===== src/rtl/marbuffer_pkg.sv =====
// Shared types for the timed output buffer: queue entry layout and replay FSM states.
package marbuffer_pkg;

  localparam int unsigned MB_DATA_W  = 16;
  localparam int unsigned MB_DELAY_W = 7;

  typedef struct packed {
    logic                  last;
    logic [MB_DELAY_W-1:0] delay;
    logic [MB_DATA_W-1:0]  data;
  } mb_entry_t;

  typedef enum logic {
    MB_IDLE,
    MB_ACTIVE
  } mb_state_e;

endpackage


===== src/rtl/marbuffer_ext_if.sv =====
// Bus-side signal bundle of marbuffer_ext: decoder writes in, channel word and status out.
interface marbuffer_ext_if #(
  parameter int unsigned DATA_W  = 16,
  parameter int unsigned DELAY_W = 7,
  parameter int unsigned DEPTH   = 4
);
  localparam int unsigned LVL_W = $clog2(DEPTH + 1);

  logic [DATA_W-1:0]  data_i;
  logic [DELAY_W-1:0] delay_i;
  logic               last_i;
  logic               valid_i;
  logic               direct_i;
  logic               flush_i;
  logic               clr_err_i;

  logic [DATA_W-1:0]  data_o;
  logic               stb_o;
  logic               empty_o;
  logic               full_o;
  logic               almost_full_o;
  logic [LVL_W-1:0]   level_o;
  logic               ovf_o;
  logic               udr_o;
  logic               ovf_sticky_o;
  logic               udr_sticky_o;

  modport master (
    output data_i, delay_i, last_i, valid_i, direct_i, flush_i, clr_err_i,
    input  data_o, stb_o, empty_o, full_o, almost_full_o, level_o,
           ovf_o, udr_o, ovf_sticky_o, udr_sticky_o
  );

  modport slave (
    input  data_i, delay_i, last_i, valid_i, direct_i, flush_i, clr_err_i,
    output data_o, stb_o, empty_o, full_o, almost_full_o, level_o,
           ovf_o, udr_o, ovf_sticky_o, udr_sticky_o
  );

endinterface


===== src/rtl/marfifo.sv =====
// Synchronous first-word-fall-through FIFO with flush and occupancy count.
module marfifo #(
  parameter int unsigned W     = 24,
  parameter int unsigned DEPTH = 4,
  parameter int unsigned LVL_W = $clog2(DEPTH + 1)
) (
  input  logic             clk,
  input  logic             rst,
  input  logic             push,
  input  logic             pop,
  input  logic             flush,
  input  logic [W-1:0]     din,
  output logic [W-1:0]     dout,
  output logic [LVL_W-1:0] level,
  output logic             full,
  output logic             empty
);
  localparam int unsigned PTR_W = $clog2(DEPTH);

  logic [W-1:0]     mem [DEPTH];
  logic [PTR_W-1:0] wptr;
  logic [PTR_W-1:0] rptr;
  logic             do_push;
  logic             do_pop;

  assign full    = (level == LVL_W'(DEPTH));
  assign empty   = (level == '0);
  assign dout    = mem[rptr];
  assign do_push = push & ~full & ~flush;
  assign do_pop  = pop & ~empty & ~flush;

  always_ff @(posedge clk) begin
    if (do_push) mem[wptr] <= din;
  end

  // DEPTH is a power of two, so pointers wrap by plain overflow.
  always_ff @(posedge clk) begin
    if (rst || flush) begin
      wptr  <= '0;
      rptr  <= '0;
      level <= '0;
    end else begin
      if (do_push) wptr <= wptr + 1'b1;
      if (do_pop)  rptr <= rptr + 1'b1;
      case ({do_push, do_pop})
        2'b10:   level <= level + 1'b1;
        2'b01:   level <= level - 1'b1;
        default: level <= level;
      endcase
    end
  end

endmodule


===== src/rtl/marbuffer_ext.sv =====
// Timed output buffer: replays queued {data, delay, last} words, one pop per (delay+1) clocks,
// with direct bypass writes, flush, and overflow/underrun reporting.
module marbuffer_ext
  import marbuffer_pkg::*;
#(
  parameter int unsigned DATA_W       = MB_DATA_W,
  parameter int unsigned DELAY_W      = MB_DELAY_W,
  parameter int unsigned DEPTH        = 4,
  parameter int unsigned AFULL_THRESH = 3
) (
  input logic             clk,
  input logic             rst,
  marbuffer_ext_if.slave  bus
);
  localparam int unsigned LVL_W = $clog2(DEPTH + 1);

  typedef struct packed {
    logic               last;
    logic [DELAY_W-1:0] delay;
    logic [DATA_W-1:0]  data;
  } entry_t;

  entry_t             wr_entry;
  entry_t             head;
  logic [LVL_W-1:0]   level;
  logic               fifo_full;
  logic               fifo_empty;

  mb_state_e          state;
  logic [DELAY_W-1:0] cnt;
  logic               cur_last;
  logic [DATA_W-1:0]  data_q;
  logic               stb_q;
  logic               ovf_q;
  logic               udr_q;
  logic               ovf_st;
  logic               udr_st;

  logic               cnt_zero;
  logic               push;
  logic               pop;
  logic               ovf_evt;
  logic               udr_evt;

  // Fullness is the pre-pop value, so a push into a full queue drops even if it pops now.
  always_comb begin
    wr_entry       = '0;
    wr_entry.last  = bus.last_i;
    wr_entry.delay = bus.delay_i;
    wr_entry.data  = bus.data_i;
    cnt_zero = (cnt == '0);
    push     = bus.valid_i & ~fifo_full & ~bus.flush_i;
    ovf_evt  = bus.valid_i & fifo_full & ~bus.flush_i;
    pop      = cnt_zero & ~fifo_empty & ~bus.direct_i & ~bus.flush_i;
    udr_evt  = (state == MB_ACTIVE) & cnt_zero & fifo_empty & ~cur_last & ~bus.flush_i;
  end

  marfifo #(
    .W     ($bits(entry_t)),
    .DEPTH (DEPTH),
    .LVL_W (LVL_W)
  ) u_fifo (
    .clk   (clk),
    .rst   (rst),
    .push  (push),
    .pop   (pop),
    .flush (bus.flush_i),
    .din   (wr_entry),
    .dout  (head),
    .level (level),
    .full  (fifo_full),
    .empty (fifo_empty)
  );

  always_ff @(posedge clk) begin
    if (rst) begin
      state    <= MB_IDLE;
      cnt      <= '0;
      cur_last <= 1'b0;
      data_q   <= '0;
      stb_q    <= 1'b0;
      ovf_q    <= 1'b0;
      udr_q    <= 1'b0;
      ovf_st   <= 1'b0;
      udr_st   <= 1'b0;
    end else begin
      stb_q <= pop | bus.direct_i;
      ovf_q <= ovf_evt;
      udr_q <= udr_evt;

      if (bus.direct_i)  data_q <= bus.data_i;
      else if (pop)      data_q <= head.data;

      // A direct write only defers a due pop; a running delay keeps counting through it.
      if (bus.flush_i) begin
        cnt   <= '0;
        state <= MB_IDLE;
      end else if (pop) begin
        cnt      <= head.delay;
        cur_last <= head.last;
        state    <= MB_ACTIVE;
      end else begin
        if (!cnt_zero) cnt <= cnt - 1'b1;
        if (state == MB_ACTIVE && cnt_zero && fifo_empty) state <= MB_IDLE;
      end

      if (ovf_evt)            ovf_st <= 1'b1;
      else if (bus.clr_err_i) ovf_st <= 1'b0;
      if (udr_evt)            udr_st <= 1'b1;
      else if (bus.clr_err_i) udr_st <= 1'b0;
    end
  end

  assign bus.data_o        = data_q;
  assign bus.stb_o         = stb_q;
  assign bus.empty_o       = fifo_empty;
  assign bus.full_o        = fifo_full;
  assign bus.almost_full_o = (level >= LVL_W'(AFULL_THRESH));
  assign bus.level_o       = level;
  assign bus.ovf_o         = ovf_q;
  assign bus.udr_o         = udr_q;
  assign bus.ovf_sticky_o  = ovf_st;
  assign bus.udr_sticky_o  = udr_st;

endmodule


===== src/flat_wrapper.sv =====
// flat-port wrapper written by rule: the top's interface ports become plain ports
module marbuffer_ext_flat import marbuffer_pkg::*;
#(
  parameter int unsigned DATA_W       = MB_DATA_W,
  parameter int unsigned DELAY_W      = MB_DELAY_W,
  parameter int unsigned DEPTH        = 4,
  parameter int unsigned AFULL_THRESH = 3
)
  (clk, rst, bus_data_i, bus_delay_i, bus_last_i, bus_valid_i, bus_direct_i, bus_flush_i, bus_clr_err_i, bus_data_o, bus_stb_o, bus_empty_o, bus_full_o, bus_almost_full_o, bus_level_o, bus_ovf_o, bus_udr_o, bus_ovf_sticky_o, bus_udr_sticky_o);
  marbuffer_ext_if #(.DATA_W(DATA_W), .DELAY_W(DELAY_W), .DEPTH(DEPTH)) bus_i ();
  input logic clk;
  input logic rst;
  input wire logic [$bits(bus_i.data_i)-1:0] bus_data_i;
  input wire logic [$bits(bus_i.delay_i)-1:0] bus_delay_i;
  input wire logic [$bits(bus_i.last_i)-1:0] bus_last_i;
  input wire logic [$bits(bus_i.valid_i)-1:0] bus_valid_i;
  input wire logic [$bits(bus_i.direct_i)-1:0] bus_direct_i;
  input wire logic [$bits(bus_i.flush_i)-1:0] bus_flush_i;
  input wire logic [$bits(bus_i.clr_err_i)-1:0] bus_clr_err_i;
  output wire logic [$bits(bus_i.data_o)-1:0] bus_data_o;
  output wire logic [$bits(bus_i.stb_o)-1:0] bus_stb_o;
  output wire logic [$bits(bus_i.empty_o)-1:0] bus_empty_o;
  output wire logic [$bits(bus_i.full_o)-1:0] bus_full_o;
  output wire logic [$bits(bus_i.almost_full_o)-1:0] bus_almost_full_o;
  output wire logic [$bits(bus_i.level_o)-1:0] bus_level_o;
  output wire logic [$bits(bus_i.ovf_o)-1:0] bus_ovf_o;
  output wire logic [$bits(bus_i.udr_o)-1:0] bus_udr_o;
  output wire logic [$bits(bus_i.ovf_sticky_o)-1:0] bus_ovf_sticky_o;
  output wire logic [$bits(bus_i.udr_sticky_o)-1:0] bus_udr_sticky_o;
  assign bus_i.data_i = bus_data_i;
  assign bus_i.delay_i = bus_delay_i;
  assign bus_i.last_i = bus_last_i;
  assign bus_i.valid_i = bus_valid_i;
  assign bus_i.direct_i = bus_direct_i;
  assign bus_i.flush_i = bus_flush_i;
  assign bus_i.clr_err_i = bus_clr_err_i;
  assign bus_data_o = bus_i.data_o;
  assign bus_stb_o = bus_i.stb_o;
  assign bus_empty_o = bus_i.empty_o;
  assign bus_full_o = bus_i.full_o;
  assign bus_almost_full_o = bus_i.almost_full_o;
  assign bus_level_o = bus_i.level_o;
  assign bus_ovf_o = bus_i.ovf_o;
  assign bus_udr_o = bus_i.udr_o;
  assign bus_ovf_sticky_o = bus_i.ovf_sticky_o;
  assign bus_udr_sticky_o = bus_i.udr_sticky_o;
  marbuffer_ext #(.DATA_W(DATA_W), .DELAY_W(DELAY_W), .DEPTH(DEPTH), .AFULL_THRESH(AFULL_THRESH)) u_core (.clk(clk), .rst(rst), .bus(bus_i));
endmodule

===== config.mk =====
export PLATFORM = ihp-sg13g2
export DESIGN_NAME = marbuffer_ext_flat
export DESIGN_NICKNAME = d
export VERILOG_FILES = /design/src/rtl/marbuffer_pkg.sv /design/src/rtl/marbuffer_ext_if.sv /design/src/rtl/marfifo.sv /design/src/rtl/marbuffer_ext.sv /design/src/flat_wrapper.sv
export SDC_FILE = /design/constraint.sdc
export NUM_CORES = 1
export LEC_CHECK = 0
export BUFFER_PORTS_ARGS = -buffer_cell sg13g2_buf_4
export CORE_ASPECT_RATIO = 0.9
export CORE_MARGIN = 20
export CORE_UTILIZATION = 40
export CTS_CLUSTER_SIZE = 6
export DETAILED_ROUTE_END_ITERATION = 10
export PLACE_DENSITY = 0.57
export SYNTH_ARGS = -nofsm -noshare
export SYNTH_HDL_FRONTEND = slang
export SYNTH_SLANG_ARGS = --single-unit
export TNS_END_PERCENT = 5

===== constraint.sdc =====
create_clock -name clk -period 1.85 [get_ports clk]
set_input_delay 0.4625 -clock clk [delete_from_list [all_inputs] [get_ports clk]]
set_output_delay 0.4625 -clock clk [all_outputs]
set_load 0.02 [all_outputs]

# == Word level (Yosys, flattened, before mapping) ==
# Memory sizes are Yosys's and may differ from the RTL's. A register that Yosys moved wholly into a read port is not among the register bits.
# Index checks and enable logic that the tools add are counted.
# W data, S select, Z words.
# totals
register_bits,37
ram_bits,96
inputBits,30
elab_cells,70
n_memories,1
# op_classes
add_sub_neg,5
magnitude_cmp,1
n_eq_ne,4
n_mux,14
bitwise_logic,21
n_reduce_logical,12
# mem_list
name,words,word_bits,rd,rd_ports_with_merged_regs,write_ports,line_no,source
u_core.u_fifo.mem,4,24,1,1,1,marfifo.sv:20,logic [W-1:0] mem [DEPTH];
# op_table
op,n
$mux W16,2
$and A1 B1 Y1,15
$mux W7,2
$reduce_bool A2 Y1,5
$logic_not A7 Y1,1
$mux W1,7
$sub A7 B1 Y7 const B,1
$pmux W3 S2,1
$not A1 Y1,5
$add A2 B1 Y2 const B,2
$mux W2,2
$add A3 B1 Y3 const B,1
$eq A3 B3 Y1 const B,1
$ge A3 B2 Y1 const B,1
$logic_not A3 Y1,1
$sub A3 B1 Y3 const B,1
$eq A2 B1 Y1 const B,1
$eq A2 B2 Y1 const B,1
$logic_and A1 B1 Y1,2
$ne A2 B2 Y1 const B,1
$reduce_and A2 Y1,1
$reduce_or A2 Y1,1
$logic_or A1 B1 Y1,1
$or A1 B1 Y1,1

# == Depth between registers and ports, before layout ==
# Gate-level depths: netlist of run 1.
# logic_depth
word_depth,9
mapped_depth,10

# == Cells and area by module ==
# From an unflattened synthesis of run 1, not the netlist that was laid out.
# hier_totals
hier_cells,457
hier_area_um2,11465.2
# modules_own_cells
module,instances,cells_per_inst,area_each_um2
marfifo,1,297,8714.6
marbuffer_ext,1,160,2750.6

# == Least setup slack after synthesis of run 1 ==
# Ideal clock, no wire load.
# synth_timing
path_type,input -> register
startpoint,in bus_direct_i
endpoint,reg u_core.u_fifo.level[2]
arrival_time_ps,1212
t_required_ps,1725
setup_slack_ps,513
stages,7
path_cell_list,buf_1 -> nor2_1 -> nand4_1 -> buf_4 -> or4_1 -> a21o_1 -> a21oi_2
# synth_between
elab_chain_cells,7
# synth_rtl
element,line_no,source
from (decl),flat_wrapper.sv:17,input wire logic [$bits(bus_i.direct_i)-1:0] bus_direct_i;
$not A1 Y1 *,marbuffer_ext.sv:54,pop = cnt_zero & ~fifo_empty & ~bus.direct_i & ~bus.flush_i;
$and A1 B1 Y1 * (2 in series),marbuffer_ext.sv:54,
$and A1 B1 Y1 * (2 in series),marfifo.sv:30,assign do_pop = pop & ~empty & ~flush;
$eq A2 B1 Y1 / $eq A2 B2 Y1 (equally long branches),marfifo.sv:45,"case ({do_push, do_pop})"
$pmux W3 S2 / $reduce_bool A2 Y1 (equally long branches),-,
to (signal assigned),marfifo.sv:46,2'b10: level <= level + 1'b1;
to (signal assigned),marfifo.sv:47,2'b01: level <= level - 1'b1;
to (signal assigned),marfifo.sv:48,default: level <= level;
to (decl),marfifo.sv:14,"output logic [LVL_W-1:0] level,"
# Every way passes the cells marked *; elsewhere a longest branch is shown, timed or not.
# A chain may end at the register's enable or synchronous reset.

# == Worst setup path in the final report of run 1 ==
# layout_timing
startpoint,reg u_core.u_fifo.level[1]
endpoint,out bus_empty_o
# layout_between
elab_chain_cells,1
# layout_rtl
element,line_no,source
$logic_not A3 Y1,marfifo.sv:27,assign empty = (level == '0);
to (decl),flat_wrapper.sv:22,output wire logic [$bits(bus_i.empty_o)-1:0] bus_empty_o;
# No other way between the ends.

==> results of run 1 <==
[through the flow]
step	instance area, um^2	util (%)	hold WS (ns)	setup slack (ns)	total power (W)
6_report	14400	52.7	0.242	0.373	0.00882
5_1_grt	14400	52.7	0.224	0.294	0.00911
4_1_cts	14400	52.7	0.223	0.339	0.00886
3_5_place_dp	12900	47.1	0.295	0.286	0.00520
3_3_place_gp	12900	47.1	0.285	0.301	0.00518
2_1_floorplan	12200	-	0.268	0.513	0.00499
[report_power, final]
part           switching (W)  internal (W)
Clock                0.00108       0.00257
Sequential          0.000114       0.00435
Combinational       0.000335      0.000375
Total                0.00153       0.00729
[metal layers]
metal,share of wire (%),vias to the layer above,global-route usage (%)
Metal5,0,-,0
Metal4,0.45,0,0
Metal3,47,21,10.7
Metal2,52,1720,14.9
Metal1,-,2123,-
[sequential cells by signal, summed over array words and instances, names as in the netlist, 2 cells and up, named ones only]
signal and flops:
u_core.u_fifo.rptr 2, u_core.u_fifo.wptr 2, u_core.bus.data_o 16, u_core.cnt 7, u_core.u_fifo.mem 96, u_core.u_fifo.level 3
[path summary, 6_finish.rpt]
check | slack (ns) | cells after the start | to | start
max | 0.37 | 3 | bus_empty_o | u_core.u_fifo.level[1]
min | 0.24 | 2 | u_core.cur_last | rst
max reg2reg | 0.41 | 8 | flop | u_core.cnt[1]
min reg2reg | 0.30 | 2 | u_core.cur_last | u_core.cur_last
[cell type report]
type	instances	area [um^2]
multi-input combinational	268	4080
tie	135	980
sequential	135	6610
inverter	7	38.1
timing repair buffer	102	1180
fill	1457	12900
clock buffer	49	1500
clock inverter	7	38.1
[kinds of logic after synthesis]
logic type / Yosys count / share of synthesized area (%)
other cells: 1 / 0.0644
simple gates: 68 / 5.62
xor+xnor: 7 / 0.902
flops: 135 / 58.7
buf+inv: 42 / 5.01
mux: 120 / 23.6
compound gates: 73 / 6.14
[placed cells by master (no fill, tap or decap), drive strengths merged]
cell    synthesis  final
nor2           15     15
nor4            3      3
buf            35    151
o21ai          25     25
mux4           24     24
a21oi          43     43
nand3           4      4
xnor2           5      5
nand4           3      3
nand2b          5      5
and4            1      1
tiehi           1    135
nor2b          17     17
xor2            2      2
mux2           96     96
dfrbpq        135    135
and2            2      2
nand2           7      7
or4             1      1
a21o            5      5
or2             3      3
nor3            4      4
inv             7     14
or3             2      2
nand3b          1      1
==> summary.txt, run 1 <==
Routing
  – Iter 0 DRT Violations: 142
  – DRT antenna net count: 0
  – Post-Route WL: 19.2 mm
  – # DRC: 0
  – Routed len/inst: 27.3 um
  – First drt pass iteration count: 4
  – Routed wl Metal4: 87 um
  – Wl on Metal2: 10.1 mm
  – Wire length on Metal3: 9.07 mm
  – Via count: between 3000 and 4000
  – Via density: around 5.5

STA
  – Final min period: 1.48 ns
  – Worst-Margin Slew: between 0.2 and 0.3 ns
  – Max Clock Skew: 0.00628 ns
  – Max-fanout violation count: 1
  – Slew Viols, Final: 0
  – Slew headroom: between 80% and 90%
  – FMAX: 677 MHz
  – Final Hold Fails: 0
  – Final-report setup violation count: 0
  – RSZ-0062 raised after global routing: no
  – Final TNS setup: 0 ns
  – Period utilisation layout: 79.8%

Global route
  – Vias in the first global route: 4383
  – Pin count of the biggest net entering global routing: 17
  – First-pass GRT wire length: 30.4 mm
  – GRT overflow: 0
  – Initial antenna violation count: 0
  – GRT Util Overall: 6.28%

Synthesis
  – Flop and latch count out of synthesis: 135
  – Post-synthesis sequential area ratio: 58.7%
  – Yosys top cell area share: roughly three fifths
  – Synthesized area: 11300 um^2
  – Cell variety after synth: 34
  – Warnings, synthesis: 1
  – Largest area contributor in the netlist: dfrbpq_1
  – Syn Inst Count: 446
  – Top post-synthesis cells by area: dfrbpq_1 (59%), mux2_1 (15%), mux4_1 (8.1%), a21oi_1 (3.3%), o21ai_1 (2.0%)
  – Most common cell in the netlist: dfrbpq_1
  – Most used DFF post-synth: dfrbpq_1
  – Synth top cells by count: dfrbpq_1 (135), mux2_1 (96), a21oi_1 (41)
  – Syn Area/Cell: 25.3 um^2

Clock tree
  – Post_cts resized: 0
  – Clock latency at the later pin of the worst-skew pair: 0.37 ns
  – Post-CTS setup buffer count: 0
  – Hold-fix buffers, CTS: 0
  – TritonCTS clock tree: built
  – Clk slew on worst S/H paths: about 0.03 ns
  – Root Buffer: buf_8
  – Max clock buf depth: 3
  – CTS Buf Count: 49
  – Clock sinks: 135
  – CTS H-tree depth: 5

Floorplan
  – Chip width: 217 um
  – Core box area: about 27000 um^2
  – Die area: 43200 um^2
  – Io pins: 57
  – Rows: 41
  – Tapcells: 0
  – Die height: 199 um
  – Initial core utilization: approximately two fifths

Worst setup path
  – CP max FO: 8
  – WP data arrival: 1.01 ns
  – Crit path capture type: output port
  – Setup CP Type: reg -> out
  – CP cell instances: or3_1, inv_1, buf_4
  – Worst path top cell family by delay: flip-flops
  – Slowest cell on crit path: dfrbpq_1
  – Bufs and invs on worst path: 2
  – Critical Path RT: 1.39 ns
  – CP max stage delay: around 0.25 ns
  – Setup crit start kind: flop

Outcome
  – Violated checks: fanout limit
  – Outcome: finished, violations left

Power and ir drop
  – PwrDens: 611 nW/um^2
  – Worst vdd ir: 16.3 mV
  – Pleak: between 900 and 1000 nW

Flow run
  – Max Cap Viol: 0

Cells and area
  – Layout cell share with drive strength beyond 1: 17.6%
  – N_diodes: 0
  – Fin nets: around 730
  – Final Non-Filler Cells: about 700
  – Area Overhead vs Synth: 28.1%

Hold path
  – Worst min path class: in -> reg

Placement
  – HPWL after detailed placement: ~14 mm
  – Final weighted congestion in routability-driven placement: 0.518
  – Post-Place Cells: 647
  – I/O Buffers: between 50 and 60
Note: power is estimated with default switching activity, not from simulation.
==> run 2, diff against run 1 <==
--- a/config.mk
+++ b/config.mk
@@ -5,13 +5,14 @@
 export SDC_FILE = /design/constraint.sdc
 export NUM_CORES = 1
 export LEC_CHECK = 0
+export ABC_AREA = 1
 export BUFFER_PORTS_ARGS = -buffer_cell sg13g2_buf_4
 export CORE_ASPECT_RATIO = 0.9
 export CORE_MARGIN = 20
 export CORE_UTILIZATION = 40
 export CTS_CLUSTER_SIZE = 6
 export DETAILED_ROUTE_END_ITERATION = 10
-export PLACE_DENSITY = 0.57
+export PLACE_DENSITY = 0.59
 export SYNTH_ARGS = -nofsm -noshare
 export SYNTH_HDL_FRONTEND = slang
 export SYNTH_SLANG_ARGS = --single-unit
==> constraint.sdc (replaced) <==
create_clock -name clk -period 1.2 [get_ports clk]
set_input_delay 0.3 -clock clk [delete_from_list [all_inputs] [get_ports clk]]
set_output_delay 0.3 -clock clk [all_outputs]
set_load 0.02 [all_outputs]
==> summary.txt, run 2 <==
Power and ir drop
  – Worst vdd ir: roughly 27 mV
  – Total Power: 0.0140 W
  – Pleak: 892 nW
  – PwrDens: 871 nW/um^2

Flow run
  – Max Cap Viol: 0

STA
  – RSZ-0062 raised after global routing: yes
  – FMAX: around 840 MHz
  – Final min period: 1.19 ns
  – Period utilisation layout: 99.2%
  – Slew headroom: between 90% and 100%
  – Worst-Margin Slew: 0.240 ns
  – Max Clock Skew: 0.0149 ns
  – Final-report setup violation count: 0
  – Final Hold Fails: 0
  – Worst hold margin: ~0.084 ns
  – Final worst slack: 0.00978 ns
  – Slew Viols, Final: 0
  – Max-fanout violation count: 1

Routing
  – DRT antenna net count: 0
  – Wl on Metal2: 10.3 mm
  – Via density: 5.10
  – Routed len/inst: around 21 um
  – First drt pass iteration count: 4
  – Via count: 5394
  – Iter 0 DRT Violations: approximately 130
  – # DRC: 0
  – Routed wl Metal4: 122 um
  – Wire length on Metal3: 11.9 mm
  – Post-Route WL: 22.3 mm

Synthesis
  – Warnings, synthesis: 1
  – Synth top cells by count: o21ai_1 (161), nand2_1 (145), dfrbpq_1 (135)
  – Top post-synthesis cells by area: dfrbpq_1 (56%), o21ai_1 (12%), nand2_1 (8.9%), a21oi_1 (3.5%), a21oi_2 (3.2%)
  – Syn Inst Count: 737
  – Most used DFF post-synth: dfrbpq_1
  – Flop and latch count out of synthesis: around 140
  – Simple-gate area share of the yosys netlist: 16.5%
  – Compound-Gate Fraction of Synth Area: 19.2%
  – Yosys top cell area share: 56.0%
  – Main combinational cell family by area after synthesis: compound AO/OA/AOI/OAI gates
  – Synthesized area: 11800 um^2
  – XOR/XNOR Fraction of Synth Area: 0.369%
  – Post-synthesis sequential area ratio: 56.0%
  – Most common cell in the netlist: o21ai_1
  – Largest area contributor in the netlist: dfrbpq_1
  – Cell variety after synth: 28
  – Post-synthesis mux area share: 0.154%
  – Syn Area/Cell: 16.0 um^2

Floorplan
  – Initial core utilization: 41.2%
  – Core box area: 28700 um^2
  – Rows: between 40 and 50
  – Tapcells: 0
  – Chip width: between 200 and 250 um
  – Die height: 203 um
  – Die area: 44900 um^2
  – Io pins: 57

Outcome
  – Outcome: finished, violations left
  – Violated checks: fanout limit

Worst setup path
  – WP data arrival: 0.89 ns
  – Critical Path RT: 0.90 ns
  – Setup CP Type: reg -> out
  – Setup crit start kind: flop
  – Crit path capture type: output port
  – CP max FO: 6

Clock tree
  – Max clock buf depth: 3
  – Root Buffer: buf_8
  – CTS Buf Count: 49
  – Clock sinks: 135
  – Clock latency at the later pin of the worst-skew pair: 0.38 ns
  – TritonCTS clock tree: built
  – CTS H-tree depth: 5
  – Clk slew on worst S/H paths: 0.02 ns

Cells and area
  – Most flop-heavy register: u_core.u_fifo.mem
  – Max reg flops: 96
  – Area occupied by multi-input gates: 4310 um^2
  – N_diodes: 0
  – Register area: 6620 um^2
  – FILL cells: roughly 1600
  – Most frequent cells in the layout: o21ai_1 (161), nand2_1 (144), tiehi (135)
  – Area Overhead vs Synth: 36.0%
  – Layout cell share with drive strength beyond 1: 22.2%
  – Most common cell after layout, fill and taps aside: o21ai_1
  – Fin nets: around 1100

Global route
  – GRT overflow: 0
  – First-pass GRT wire length: 34.9 mm
  – GRT Util Overall: a little under 7%
  – Pin count of the biggest net entering global routing: 17
  – Initial antenna violation count: 0
  – Vias in the first global route: 5763

Placement
  – HPWL after detailed placement: ~17 mm
  – Final weighted congestion in routability-driven placement: 0.508
  – I/O Buffers: 56
  – Pre-CTS setup slack: -0.109 ns

Hold path
  – Worst min path class: in -> reg
[run 2: cell count changes after synthesis, sizes merged, moves of 11 or more]
| cell | delta |
|---|---|
| mux2 | -95 |
| nand2 | +141 |
| nor3 | +11 |
| mux4 | -24 |
| inv | +65 |
| nor2 | +39 |
| a21oi | +28 |
| o21ai | +136 |
| nor2b | -13 |
[run 2: path summary, 6_finish.rpt]
kind | start | endpoint | slack [ns] | depth (start not counted)
max | u_core.u_fifo.level[0] | bus_empty_o | 0.01 | 3
min | rst | u_core.bus.data_o[14] | 0.08 | 2
max reg2reg | u_core.cnt[2] | u_core.bus.data_o[6] | 0.04 | 11
min reg2reg | u_core.u_fifo.mem[0][16] | u_core.u_fifo.mem[0][16] | 0.28 | 2
[run 2: worst max-delay path, stage by stage, from the launching register on]
cell and delay [ns]:
dfrbpq_2 0.21, nor3_2 0.13, buf_2 0.12, buf_8 0.08
[run 2: stage by stage]
step | TNS, ns | area [um^2] | instances | util, %
after global placement | -1.73 | 14400 | 998 | 50.3
final | 0 | 16100 | 1057 | 56.0
after floorplan | 0 | 12800 | 871 | -
after CTS | -0.0127 | 16000 | 1056 | 55.9
after detailed placement | -1.82 | 14400 | 1000 | 50.3
after global routing | -0.782 | 16100 | 1057 | 56.0
[run 2: power by group]
group | internal [W] | switching (W)
logic | 0.000643 | 0.000843
clock network | 0.00396 | 0.00162
registers | 0.00673 | 0.000178
total | 0.0113 | 0.00265
[run 2: timing repair]
item / CTS / global route
pin swaps: 1 / 6
hold buffers: 0 / 0
gates cloned: 0 / 0
endpoints found under the setup margin: 10 / 30
setup buffers: 0 / 1
resized for setup: 12 / 10
[run 2: layout make-up]
class	instances	area share (%)
clock buffer	49	9.37
clock inverter	7	0.237
multi-input combinational	482	26.9
sequential	135	41.3
tie	135	6.10
inverter	72	2.61
timing repair buffer	177	13.6
[run 2: logic make-up after synthesis]
family | after synthesis
and+or+nand+nor | 244
xor gates and xnor gates | 3
buffers and inverters | 119
muxes | 1
AOI/OAI and AO/OA | 234
DFF | 135
other | 1
[run 2: layer usage]
metal / global-route usage, % / part of all wire, %
Metal2: 13.6 / 46
Metal3: 13.5 / 53
Metal4: 0 / 0.55
Metal5: 0 / 0.049
==> run 3, diff against run 2 <==
--- a/config.mk
+++ b/config.mk
@@ -12,7 +12,7 @@
 export CORE_UTILIZATION = 40
 export CTS_CLUSTER_SIZE = 6
 export DETAILED_ROUTE_END_ITERATION = 10
-export PLACE_DENSITY = 0.59
+export PLACE_DENSITY = 0.57
 export SYNTH_ARGS = -nofsm -noshare
 export SYNTH_HDL_FRONTEND = slang
 export SYNTH_SLANG_ARGS = --single-unit
==> constraint.sdc (replaced) <==
create_clock -name clk -period 1.48 [get_ports clk]
set_input_delay 0.37 -clock clk [delete_from_list [all_inputs] [get_ports clk]]
set_output_delay 0.37 -clock clk [all_outputs]
set_load 0.01 [all_outputs]
==> summary.txt, run 3 (same netlist as run 2, synthesis figures left out) <==
Floorplan
  – Rows: 42
  – Die area: about 45000 um^2
  – Tapcells: 0
  – Chip width: 221 um
  – Io pins: 57
  – Die height: between 200 and 250 um
  – Core box area: 28700 um^2
  – Initial core utilization: 41.2%

Routing
  – Via density: 5.32
  – First drt pass iteration count: 4
  – Routed len/inst: 21.6 um
  – Routed wl Metal4: 479 um
  – Via count: 5418
  – Iter 0 DRT Violations: 186
  – Wl on Metal2: 11.4 mm
  – DRT antenna net count: 0
  – Wire length on Metal3: 10.1 mm
  – Post-Route WL: roughly 22 mm
  – # DRC: 0

Global route
  – GRT overflow: 0
  – Metal3 Track Usage GR: 11.5%
  – Pin count of the biggest net entering global routing: 17
  – Initial antenna violation count: 0
  – First-pass GRT wire length: about 36 mm
  – Metal4 Usage GRT: 0%
  – Vias in the first global route: about 5700
  – Metal2 usage: 16.0%
  – GR peak layer: Metal2
  – GRT Util Overall: just under 7%

STA
  – FMAX: 746 MHz
  – Final Hold Fails: 0
  – Final TNS setup: 0 ns
  – Final min period: about 1.3 ns
  – RSZ-0062 raised after global routing: no
  – Slew headroom: about nine tenths
  – Max Clock Skew: 0.0132 ns
  – Final-report setup violation count: 0
  – Slew Viols, Final: 0
  – Max-fanout violation count: 1
  – Period utilisation layout: about nine tenths
  – Worst-Margin Slew: between 0.2 and 0.25 ns

Clock tree
  – Clock latency at the later pin of the worst-skew pair: 0.37 ns
  – Root Buffer: buf_8
  – Max clock buf depth: 3
  – TritonCTS clock tree: built
  – Post-CTS setup buffer count: 0
  – CTS Buf Count: 49
  – Clock sinks: ~140
  – CTS H-tree depth: 5
  – Clk slew on worst S/H paths: 0.02 ns

Cells and area
  – Area occupied by multi-input gates: 4290 um^2
  – Max reg flops: 96
  – Fin nets: 1043
  – Most frequent cells in the layout: o21ai_1 (161), nand2_1 (145), dfrbpq_1 (135), tiehi (135), inv_1 (76)
  – Area Overhead vs Synth: 30.3%
  – Final Non-Filler Cells: 1018
  – Layout cell share with drive strength beyond 1: ~19%
  – Most flop-heavy register: u_core.u_fifo.mem
  – Register area: between 6000 and 7000 um^2
  – Most common cell after layout, fill and taps aside: o21ai_1
  – Post-route cell area: 15400 um^2
  – FILL cells: about 1600
  – N_diodes: 0

Outcome
  – Violated checks: fanout limit
  – Outcome: finished, violations left

Placement
  – Post-Place Cells: 962
  – Placement Cell Area: around 14000 um^2
  – Final weighted congestion in routability-driven placement: 0.521
  – I/O Buffers: 56
  – HPWL after detailed placement: 17.1 mm

Power and ir drop
  – Worst vdd ir: 37.1 mV
  – Pleak: 928 nW
  – PwrDens: around 730 nW/um^2

Worst setup path
  – Critical Path RT: ~1.1 ns
  – Setup CP Type: reg -> out
  – Crit path capture type: output port
  – Setup crit start kind: flop
  – WP data arrival: 0.97 ns
  – CP max FO: 6

Flow run
  – Max Cap Viol: 0

Hold path
  – Worst min path class: in -> reg
-- run 3: cell count changes in the layout (fill, tap and decap cells not counted), sizes merged --
| cell | previous run | this run |
|---|---|---|
| buf | 226 | 187 |
-- run 3: final timing paths --
check             cells after the start                    start  slack (ns)                 endpoint
setup / recovery                      4   u_core.u_fifo.level[0]        0.14               bus_full_o
hold / removal                        2                      rst        0.16    u_core.bus.data_o[13]
setup reg to reg                      9                     flop        0.16     u_core.bus.data_o[9]
hold reg to reg                       2  u_core.u_fifo.mem[2][0]        0.29  u_core.u_fifo.mem[2][0]
-- run 3: layout make-up --
type / count / share of cell area, %
Clock buffer: 49 / 9.78
Clock inverter: 7 / 0.248
Inverter: 72 / 2.63
Multi-Input combinational cell: 482 / 27.9
Sequential cell: 135 / 43.0
Tie cell: 135 / 6.37
Timing Repair Buffer: 138 / 10.1
-- run 3: per-layer routing --
metal | share of wire (%) | up-vias
Metal4 | 2.2 | 0
Metal3 | 46 | 73
Metal5 | 0 | -
Metal1 | - | 2935
Metal2 | 52 | 2410
-- run 3: what timing repair did --
action / 4_1_cts / 5_1_grt
resized for setup: 0 / 1
hold buffers: 0 / 0
setup endpoints to repair: 0 / 1
-- run 3: stage by stage --
stage | hold WS, ns | utilization, % | power [W] | setup slack [ns]
floorplan | 0.265 | - | 0.00639 | 0.197
global placement | 0.277 | 48.3 | 0.00669 | 0.0723
detailed placement | 0.281 | 48.3 | 0.00672 | 0.0623
CTS | 0.136 | 53.7 | 0.0113 | 0.0625
global route | 0.140 | 53.7 | 0.0117 | 0.0143
finish | 0.159 | 53.7 | 0.0112 | 0.139
-- run 3: worst max-delay path, cell delays in order (launching register included) --
cell and delay [ns]:
dfrbpq_1 0.23, nor2_2 0.10, nand2_1 0.10, inv_1 0.07, buf_4 0.10
-- run 3: power by group --
part           switching (W)  internal, W  total (W)
Clock                0.00134      0.00321    0.00455
Combinational       0.000652     0.000439    0.00109
Sequential          0.000142      0.00545    0.00559
